<file path="src/rtl/dw_deserializer.sv">
// Narrow-to-wide packer: RATIO beats of INPUT_DW bits fill one OUTPUT_DW word; last_i flushes a partial word early.
// Build option DW_DESERIALIZER_ZERO_PAD_EN zeroes unfilled lanes of a presented word.
module dw_deserializer #(
  parameter int INPUT_DW  = 64,
  parameter int OUTPUT_DW = 512
) (
  input  logic                                     clk_i,
  input  logic                                     rst_i,
  input  logic [INPUT_DW-1:0]                      data_i,
  input  logic                                     valid_i,
  input  logic                                     last_i,
  output logic                                     ready_o,
  output logic [OUTPUT_DW-1:0]                     data_o,
  output logic [OUTPUT_DW/INPUT_DW-1:0]            lane_valid_o,
  output logic                                     last_o,
  output logic                                     valid_o,
  input  logic                                     ready_i
);

  localparam int RATIO = OUTPUT_DW / INPUT_DW;
  localparam int CNT_W = (RATIO > 2) ? $clog2(RATIO) : 1;
  localparam logic [CNT_W-1:0] LAST_LANE = CNT_W'(RATIO - 1);

  generate
    if (INPUT_DW < 1 || (OUTPUT_DW % INPUT_DW) != 0 || RATIO < 2) begin : g_bad_cfg
      $error("dw_deserializer: OUTPUT_DW must be an integer multiple (>=2) of INPUT_DW");
    end
  endgenerate

  typedef enum logic {
    S_FILL = 1'b0,
    S_OUT  = 1'b1
  } state_t;

  state_t               r_state;
  logic [CNT_W-1:0]     r_cnt;
  logic [OUTPUT_DW-1:0] r_data;
  logic [RATIO-1:0]     r_lane_valid;
  logic                 r_last;
  logic                 r_valid;

  logic [CNT_W-1:0]     w_lane;
  logic [OUTPUT_DW-1:0] w_wr_data;
  logic [OUTPUT_DW-1:0] w_pres_data;
  logic [RATIO-1:0]     w_wr_lv;
  logic                 w_close;

  assign ready_o = (r_state == S_FILL) ? 1'b1 : ready_i;

  // A beat taken during the output handshake always starts a fresh word in lane 0.
  assign w_lane  = (r_state == S_FILL) ? r_cnt : '0;
  assign w_close = last_i | ((r_state == S_FILL) & (r_cnt == LAST_LANE));

  always_comb begin
    w_wr_data = r_data;
    w_wr_lv   = (r_state == S_FILL) ? r_lane_valid : '0;
    for (int k = 0; k < RATIO; k++) begin
      if (w_lane == CNT_W'(k)) begin
        w_wr_data[k*INPUT_DW +: INPUT_DW] = data_i;
        w_wr_lv[k]                        = 1'b1;
      end
    end
  end

`ifdef DW_DESERIALIZER_ZERO_PAD_EN
  always_comb begin
    w_pres_data = w_wr_data;
    for (int k = 0; k < RATIO; k++) begin
      if (!w_wr_lv[k]) begin
        w_pres_data[k*INPUT_DW +: INPUT_DW] = '0;
      end
    end
  end
`else
  assign w_pres_data = w_wr_data;
`endif

  always_ff @(posedge clk_i or posedge rst_i) begin
    if (rst_i) begin
      r_state      <= S_FILL;
      r_cnt        <= '0;
      r_data       <= '0;
      r_lane_valid <= '0;
      r_last       <= 1'b0;
      r_valid      <= 1'b0;
    end else begin
      case (r_state)
        S_FILL: begin
          if (valid_i) begin
            r_lane_valid <= w_wr_lv;
            if (w_close) begin
              r_state <= S_OUT;
              r_valid <= 1'b1;
              r_last  <= last_i;
              r_cnt   <= '0;
              r_data  <= w_pres_data;
            end else begin
              r_cnt  <= r_cnt + 1'b1;
              r_data <= w_wr_data;
            end
          end
        end
        S_OUT: begin
          if (ready_i) begin
            if (valid_i) begin
              r_lane_valid <= w_wr_lv;
              if (last_i) begin
                // Single-beat packet: present it immediately, staying in OUT.
                r_last <= 1'b1;
                r_cnt  <= '0;
                r_data <= w_pres_data;
              end else begin
                r_state <= S_FILL;
                r_valid <= 1'b0;
                r_last  <= 1'b0;
                r_cnt   <= CNT_W'(1);
                r_data  <= w_wr_data;
              end
            end else begin
              r_state      <= S_FILL;
              r_valid      <= 1'b0;
              r_last       <= 1'b0;
              r_lane_valid <= '0;
            end
          end
        end
        default: r_state <= S_FILL;
      endcase
    end
  end

  assign data_o       = r_data;
  assign lane_valid_o = r_lane_valid;
  assign last_o       = r_last;
  assign valid_o      = r_valid;

endmodule

</file>
<file path="config.mk">
export PLATFORM = ihp-sg13g2
export DESIGN_NAME = dw_deserializer
export DESIGN_NICKNAME = d
export VERILOG_FILES = /design/src/rtl/dw_deserializer.sv
export SDC_FILE = /design/constraint.sdc
export NUM_CORES = 1
export LEC_CHECK = 0
export BUFFER_PORTS_ARGS = -buffer_cell sg13g2_buf_1
export CELL_PAD_IN_SITES_DETAIL_PLACEMENT = 1
export CELL_PAD_IN_SITES_GLOBAL_PLACEMENT = 1
export CORE_MARGIN = 30
export CORE_UTILIZATION = 46
export CTS_BUF_LIST = sg13g2_buf_4
export CTS_CLUSTER_DIAMETER = 60
export DETAILED_ROUTE_END_ITERATION = 8
export GPL_TIMING_DRIVEN = 0
export PLACE_DENSITY_LB_ADDON = 0.3
export SLEW_MARGIN = 15
export SYNTH_ARGS = -nofsm -noshare
export SYNTH_HDL_FRONTEND = slang
export SYNTH_SLANG_ARGS = --single-unit
</file>
<file path="constraint.sdc">
create_clock -name clk_i -period 16.8 [get_ports clk_i]
set_input_delay 5.04 -clock clk_i [delete_from_list [all_inputs] [get_ports clk_i]]
set_output_delay 5.04 -clock clk_i [all_outputs]
set_load 0.05 [all_outputs]
</file>
==> impl_metrics.toml, run 1 <==
[placement]
io_buffers = 525
hpwlAfterDp_mm = 82.5
place_congestion = 0.613
placed_cells = 1912
place_ws_ns = 6.21

[detailed_routing]
postRouteAntennaNets = 0
first_pass_iters = 4
num_vias = 12800
first_iter_violations = 585
via_per_inst = 6.37
wl_mm = 101
wl_per_cell_um = 50.2
drc = 0

[timing]
finalHoldViolations = 0
finalSetupTns_ns = 0
fin_crit_sh_pct = 63.0
drv_slew = 0
drv_fanout = 1
timing.fmax_ghz = 0.0944
fin_worst_skew_ns = 0.0216
worst_pin_slew_ns = 0.545
slew-limit-headroom_pct = 78.3
period_minus_slack_ns = 10.59
setup_violations = 0
rsz0062_at_grt = "no"
fin_ws_ns = 6.21

[critical_path]
timing.rr.start = "r_cnt[0]$_DFFE_PP0P_"
crit_type = "input pin to primary output"
crit_end = "ready_o"
rrSetupSlack_ns = 14.57
ff2ff_path_depth = 9
worst-path-max-fanout = 7
endpoint_kind = "primary output"
required_ns = 11.76
crit_arrival_ns = 5.55
rr_endpoint = "data_o[354]$_DFFE_PP0P_"
cp-startpoint = "ready_i"
cp-start-kind = "input pin"

[pwr]
p_clk_share_pct = 11.8
leakagePower_nw = 2440
vdd_drop_max_uv = 1450
intPower_mw = 2.82
powerDensity_mw_per_mm2 = 96.8
seq_power_share_pct = 56.5
switching_share_pct = 33.5
comb_power_share_pct = 31.7
power.switching_mw = 1.42

[grt]
grt_busiest_layer = "Metal2"
use_metal3_pct = 18.3
use_metal4_pct = 0.0968
gr-usage-metal2_pct = 25.3
grt_pass1_wl_mm = 138
overflow = 0
grt.total_usage_pct = 10.7
grt_pass1_vias = 14500
antenna_found_initial = 0
grt_max_degree = 17

[clock_tree]
clock_path_buffers = 3
worstSkewPairLatency_ns = 0.47
cts_max_level = 4
cts_buffers = 85
cts-hold-fix-buffers = 0
cts_root_buffer = "buf_4"
ctsResizeCount = 0
path_clk_slew_ns = 0.05
cts.sinks = 526
cts_tree = "built"
postCtsSetupRepairBufs = 0

[logic_synthesis]
synth_top_cell_area_share_pct = 68.7
ys_ff_latch = 526
synthFlopType = "dfrbpq_1"
syn_avg_cell_area_um2 = 30.5
ys_warn_count = 1
synth_area_leaders = "dfrbpq_1 69%, mux2_1 25%, buf_8 3.2%"
yosysSeqAreaShare_pct = 68.7
yosysTopAreaCell = "dfrbpq_1"
synth_fp_nets = 1300
syn_inst = 1231
synth_cell_types = 26
syn_area_mm2 = 0.0375

[die]
ios = 592
fp.coreArea_mm2 = 0.0808
rows = 75
dieArea_mm2 = 0.119
die_width_um = 345
die_h_um = 345
nWellTaps = 0
initial_core_util_pct = 46.4

[finish]
area_delta_synth_final_pct = 17.1
drive_above_1_share_pct = 8.48
regArea_mm2 = 0.0258
multi_input_area_mm2 = 0.00985
fill_cells = 4690
n_antenna_cell = 0
final_util_pct = 54.3
final_cells = 2016
finalNetCount = 2068

[flow_run]
maxCapViolCount = 0

[outcome]
outcome = "complete, but fails checks"
violations = "max-fanout violations"

[min_path]
hold_class = "flip-flop to flip-flop"
## Yosys cell counts, drive strengths merged, types with 2 or more instances
cell type / count
nor2: 5
buf: 131
nand2b: 4
inv: 9
a21o: 7
nand3b: 2
mux2: 513
and2: 3
dfrbpq: 526
nor3: 5
or3: 2
o21ai: 11
nand2: 4
a221oi: 2
## cell families (layout without fill, tap and decap cells)
family          Yosys count  in the layout  share of synthesized area, %
compound gates           22             22                         0.634
buf+inv                 140            925                          4.98
flops                   526            526                          68.7
mux                     513            513                          24.8
simple gates             30             30                         0.818
## per-layer routing
layer	routed length, µm	share of wire [%]
Metal5	0	0
Metal4	782	0.77
Metal3	48300	48
Metal2	52200	52
## sequential cells by signal, indices dropped and copies added (netlist names)
signal,flops
data_o,512
lane_valid_o,8
r_cnt,3
last_o,1
r_state,1
valid_o,1
## worst min path at each step
stage | startpoint | slack (ns) | cells past startpoint | end
after floorplan | r_cnt[1]$_DFFE_PP0P_ | 0.36 | 3 | r_cnt[1]$_DFFE_PP0P_
after global placement | lane_valid_o[0]$_DFFE_PP0P_ | 0.29 | 2 | lane_valid_o[0]$_DFFE_PP0P_
after detailed placement | lane_valid_o[7]$_DFFE_PP0P_ | 0.30 | 1 | lane_valid_o[7]$_DFFE_PP0P_
after CTS | lane_valid_o[4]$_DFFE_PP0P_ | 0.32 | 1 | lane_valid_o[4]$_DFFE_PP0P_
after global routing | data_o[260]$_DFFE_PP0P_ | 0.33 | 1 | data_o[260]$_DFFE_PP0P_
final | lane_valid_o[4]$_DFFE_PP0P_ | 0.32 | 1 | lane_valid_o[4]$_DFFE_PP0P_
## power by group through the flow
| stage | sequential, mW | clock [mW] | combinational [mW] |
|---|---|---|---|
| 2_1_floorplan | 3.14 | 0 | 0.274 |
| 3_3_place_gp | 2.49 | 0 | 1.34 |
| 3_5_place_dp | 2.42 | 0 | 1.36 |
| 4_1_cts | 2.40 | 0.503 | 1.36 |
| 5_1_grt | 2.43 | 0.546 | 1.41 |
| 6_report | 2.40 | 0.501 | 1.35 |
## through the flow
step | area (µm²) | hold WS, ns | power (mW)
after floorplan | 37500 | 0.359 | 3.41
after detailed placement | 42400 | 0.301 | 3.78
after global placement | 41300 | 0.293 | 3.83
after CTS | 43900 | 0.320 | 4.27
after global routing | 43900 | 0.328 | 4.38
final | 43900 | 0.318 | 4.25
## layout make-up
| type | count | area share (%) |
|---|---|---|
| clock buffers | 97 | 3.21 |
| repair buffers | 681 | 11.3 |
| plain buffers | 131 | 4.14 |
| clock inverters | 7 | 0.141 |
| multi-input cells | 565 | 22.4 |
| inverters | 9 | 0.112 |
| flip-flops and latches | 526 | 58.7 |
## worst max-delay path, cell delays in order
cell and delay (ns):
buf_2 0.10, nor2b_1 0.15, inv_1 0.06, buf_1 0.20
## cell usage in the layout, fill, tap and decap left out, types with 2 or more instances in the layout
master / n
buf_4: 99
and2_1: 3
buf_2: 11
buf_1: 748
inv_1: 11
dfrbpq_1: 526
nand2_1: 4
nand3b_1: 2
inv_2: 3
or3_1: 2
nor2_1: 4
mux2_1: 513
a21o_1: 7
buf_8: 51
nor3_2: 4
a221oi_1: 2
o21ai_1: 11
nand2b_1: 4
No activity file was read; power rests on OpenSTA's default activity.
==> inputs of run 2 (changes only) <==
CORE_UTILIZATION = 41   (was 46)
clock period = 9.2 ns   (was 16.8 ns; I/O delays follow)
==> run 2 against run 1 <==
Against the previous run: the flow still finishes with violations (max-fanout violations); critical path depth unchanged; final area increased by 0.24%; via count fell by 0.62%; largest cell class unchanged; flip-flop and latch count unchanged; first-iteration DRC count decreased by 9.2%; critical path type unchanged; final cell count is 0.55% higher; wire length rose by 2.5%; clock-buffer cell count did not move.
==> impl_metrics.toml, run 2 (synthesis gave the netlist of run 1 again) <==
[min_path]
hold_depth = 1
hold_class = "flip-flop to flip-flop"

[timing]
finalHoldViolations = 0
finalSetupTns_ns = 0
worst_pin_slew_ns = 0.553
slew-limit-headroom_pct = 77.9
rsz0062_at_grt = "no"
timing.fmax_ghz = 0.164
drv_slew = 0
fin_crit_sh_pct = 66.4
period_minus_slack_ns = 6.11
setup_violations = 0
drv_fanout = 1
fin_worst_skew_ns = 0.0224

[placement]
place_congestion = 0.631
hpwlAfterDp_mm = 84.3
placed_cells = 1910
dpl-instance-area_mm2 = 0.0424
io_buffers = 525

[die]
fp.coreArea_mm2 = 0.0902
die_h_um = 362
rows = 79
nWellTaps = 0
initial_core_util_pct = 41.6
dieArea_mm2 = 0.131
ios = 592
die_width_um = 362

[critical_path]
path_cells = "buf_2 -> nor2b_1 -> inv_1 -> buf_1"
rr_endpoint = "data_o[458]$_DFFE_PP0P_"
cp-startpoint = "ready_i"
crit_arrival_ns = 3.35
ff2ff_path_depth = 9
timing.rr.start = "r_cnt[0]$_DFFE_PP0P_"
crit_end = "ready_o"
cp-start-kind = "input pin"
cp_num_buf_inv = 3
cp_slowest_cell = "buf_1"
critical_path_cell_count = 4
rrSetupSlack_ns = 6.95
endpoint_kind = "primary output"
required_ns = 6.44
crit_type = "input pin to primary output"
path_delay_family = "buffers and inverters"
max_stage_delay_ns = 0.21
worst-path-max-fanout = 7

[clock_tree]
worstSkewPairLatency_ns = 0.53
cts_root_buffer = "buf_4"
cts_max_level = 4
cts.sinks = 526
cts_tree = "built"
cts_buffers = 90
path_clk_slew_ns = 0.05
clock_path_buffers = 3
cts-hold-fix-buffers = 0
ctsResizeCount = 0
postCtsSetupRepairBufs = 0

[flow_run]
maxCapViolCount = 0

[outcome]
outcome = "complete, but fails checks"
violations = "max-fanout violations"

[detailed_routing]
drc = 0
postRouteAntennaNets = 0
first_pass_iters = 4
via_per_inst = 6.30
wl_per_cell_um = 51.2
num_vias = 12800
first_iter_violations = 531
wl_mm = 104

[grt]
grt_pass1_vias = 14700
overflow = 0
antenna_found_initial = 0
grt.total_usage_pct = 10.1
grt_max_degree = 17
grt_pass1_wl_mm = 143

[pwr]
fin_total_pwr_mw = 7.80
powerDensity_mw_per_mm2 = 177
leakagePower_nw = 3020
vdd_drop_max_uv = 1820

[finish]
drive_above_1_share_pct = 8.93
final_cells = 2027
n_antenna_cell = 0
fill_cells = 5388
finalNetCount = 2071
largest_reg_flops = 512
finalInstanceArea_mm2 = 0.0440
final_cell_mix = "746 x buf_1, 526 x dfrbpq_1, 513 x mux2_1"
final_common_cell = "buf_1"
area_delta_synth_final_pct = 17.4
[run 2: changes by cell type in the layout (fill, tap and decap cells not counted)]
cell and change:
inv_1 +3, buf_1 -2, inv_4 +8, inv_2 +2
[run 2: power breakdown]
part	switching [mW]	internal, mW
Clock	0.537	0.404
Combinational	1.83	0.639
Sequential	0.262	4.12
[run 2: area by class of cell]
cell class,count,area [µm²],area share [%]
inverter,9,50.8,0.115
buffer,131,1820,4.13
multi-input combinational,565,9850,22.4
clock inverter,20,178,0.404
timing repair buffer,679,4930,11.2
clock buffer,97,1410,3.20
sequential,526,25800,58.6
[run 2: metrics by stage]
stage / hold WS [ns] / setup slack, ns / util (%)
final: 0.319 / 3.09 / 48.8
after global routing: 0.326 / 3.05 / 48.8
after CTS: 0.316 / 3.08 / 48.8
after detailed placement: 0.299 / 3.08 / 47.0
after global placement: 0.297 / -0.0813 / 45.8
after floorplan: 0.359 / 1.79 / -
[run 2: worst min-delay path by stage]
stage                                      from                          end
detailed placement  lane_valid_o[0]$_DFFE_PP0P_  lane_valid_o[0]$_DFFE_PP0P_
floorplan                  r_cnt[1]$_DFFE_PP0P_         r_cnt[1]$_DFFE_PP0P_
CTS                 lane_valid_o[0]$_DFFE_PP0P_  lane_valid_o[0]$_DFFE_PP0P_
global route            data_o[152]$_DFFE_PP0P_      data_o[152]$_DFFE_PP0P_
finish                  data_o[344]$_DFFE_PP0P_      data_o[344]$_DFFE_PP0P_
global placement    lane_valid_o[6]$_DFFE_PP0P_  lane_valid_o[6]$_DFFE_PP0P_
[run 2: metal layers]
layer	routed length [µm]	vias to the layer above	track usage, %	share of wire [%]
Metal1	-	6266	-	-
Metal2	48000	6439	21.1	46
Metal5	0	-	0	0
Metal3	55400	56	19.3	53
Metal4	406	0	0	0.39
[run 2: worst register-to-register path: stages (launching register included)]
cell	delay, ns
dfrbpq_1	0.22
buf_8	0.09
buf_1	0.15
nand3_1	0.21
nor2_2	0.18
buf_8	0.13
buf_1	0.43
buf_8	0.21
buf_1	0.28
mux2_1	0.23
==> inputs of run 3 (changes only) <==
clock period = 5.1 ns   (was 9.2 ns; I/O delays follow)
==> run 3 against run 2 <==
Against the previous run: the flow still finishes with violations (max-fanout violations); critical path depth unchanged; non-clock buffer count rose by 2; worst hold slack got worse by 0.0037 ns; highest routed layer unchanged; utilization about the same; largest cell class unchanged; wire length decreased by 1.1%.
==> impl_metrics.toml, run 3 (synthesis gave the netlist of run 1 again) <==
[critical_path]
required_ns = 3.57
cp-start-kind = "input pin"
cp-startpoint = "ready_i"
worst-path-max-fanout = 7
timing.rr.start = "r_cnt[1]$_DFFE_PP0P_"
crit_arrival_ns = 2.09
crit_type = "input pin to primary output"
endpoint_kind = "primary output"

[timing]
fin_crit_sh_pct = 70.9
finalHoldViolations = 0
slew-limit-headroom_pct = 79.4
fin_worst_skew_ns = 0.0226
rsz0062_at_grt = "no"
worst_pin_slew_ns = 0.516
worst_hold_slack_ns = 0.316
drv_slew = 0
fin_ws_ns = 1.48
setup_violations = 0
timing.fmax_ghz = 0.277
period_minus_slack_ns = 3.62
drv_fanout = 1

[pwr]
leakagePower_nw = 3010
vdd_drop_max_uv = 6730
fin_total_pwr_mw = 14.1
powerDensity_mw_per_mm2 = 319

[grt]
grt_pass1_wl_mm = 141
grt_pass1_vias = 14700
overflow = 0
grt_max_degree = 17
antenna_found_initial = 0
grt.total_usage_pct = 9.95

[placement]
place_ws_ns = 1.45
hpwlAfterDp_mm = 83.2
io_buffers = 525
place_congestion = 0.629

[die]
die_width_um = 362
rows = 79
ios = 592
die_h_um = 362
fp.coreArea_mm2 = 0.0902
initial_core_util_pct = 41.6
nWellTaps = 0
dieArea_mm2 = 0.131

[clock_tree]
cts_tree = "built"
cts_root_buffer = "buf_4"
clock_path_buffers = 3
ctsResizeCount = 0
cts_max_level = 4
cts-hold-fix-buffers = 0
cts.sinks = 526
worstSkewPairLatency_ns = 0.53
cts_buffers = 90
postCtsSetupRepairBufs = 0
path_clk_slew_ns = 0.05

[finish]
largest_reg_flops = 512
finalNetCount = 2073
fill_cells = 5428
area_delta_synth_final_pct = 17.5
final_util_pct = 48.9
drive_above_1_share_pct = 8.91
n_antenna_cell = 0
final_common_cell = "buf_1"
final_cell_mix = "748 x buf_1, 526 x dfrbpq_1, 513 x mux2_1"

[detailed_routing]
postRouteAntennaNets = 0
via_per_inst = 6.30
drc = 0
wl_per_cell_um = 50.5
num_vias = 12800
wl_metal2_mm = 48.1
wl_metal4_um = 809
first_pass_iters = 4
first_iter_violations = 499
wl_mm = 103
metal3_length_mm = 53.8
highest_layer = "Metal4"

[min_path]
min-delay-start = "lane_valid_o[0]$_DFFE_PP0P_"
hold_class = "flip-flop to flip-flop"

[outcome]
violations = "max-fanout violations"
outcome = "complete, but fails checks"

[flow_run]
maxCapViolCount = 0
run 3: cell count changes in the layout (fill, tap and decap cells not counted), sizes merged:
cell / change
inv: +3
buf: +2
run 3: final timing paths:
| check | to | slack (ns) | cells past startpoint |
|---|---|---|---|
| min reg2reg | lane_valid_o[0]$_DFFE_PP0P_ | 0.32 | 2 |
| max in group asynchronous | data_o[0]$_DFFE_PP0P_ | 2.52 | 7 |
| max | ready_o | 1.48 | 4 |
| min | lane_valid_o[0]$_DFFE_PP0P_ | 0.32 | 2 |
| max reg2reg | data_o[386]$_DFFE_PP0P_ | 2.95 | 10 |
| min in group asynchronous | data_o[444]$_DFFE_PP0P_ | 1.81 | 4 |
run 3: worst max-delay path, cell delays in order:
cell     delay (ns)
buf_2          0.09
nor2b_1        0.17
inv_1          0.08
buf_1          0.21
run 3: routing by layer:
layer   global-route usage [%]  vias to the layer above
Metal1                       -                     6278
Metal2                    21.2                     6446
Metal3                    18.7                       71
Metal4                  0.0414                        0
Metal5                       0                        -
run 3: where the power goes:
group	switching [mW]	internal, mW
clock network	0.974	0.733
registers	0.474	7.44
logic	3.30	1.15
run 3: cell type report:
cell class,count,area (µm²),area share [%]
sequential,526,25800,58.5
multi-input combinational,565,9850,22.4
timing repair buffer,681,4940,11.2
buffer,131,1820,4.13
clock buffer,97,1410,3.20
clock inverter,23,201,0.457
inverter,9,54.4,0.124
run 3: stage by stage:
| step | TNS (ns) | area, µm² | instances |
|---|---|---|---|
| 3_5_place_dp | 0 | 42400 | 1912 |
| 2_1_floorplan | 0 | 37500 | 1231 |
| 4_1_cts | 0 | 44000 | 2032 |
| 6_report | 0 | 44000 | 2032 |
| 3_3_place_gp | -6.34 | 41300 | 1756 |
| 5_1_grt | 0 | 44000 | 2032 |
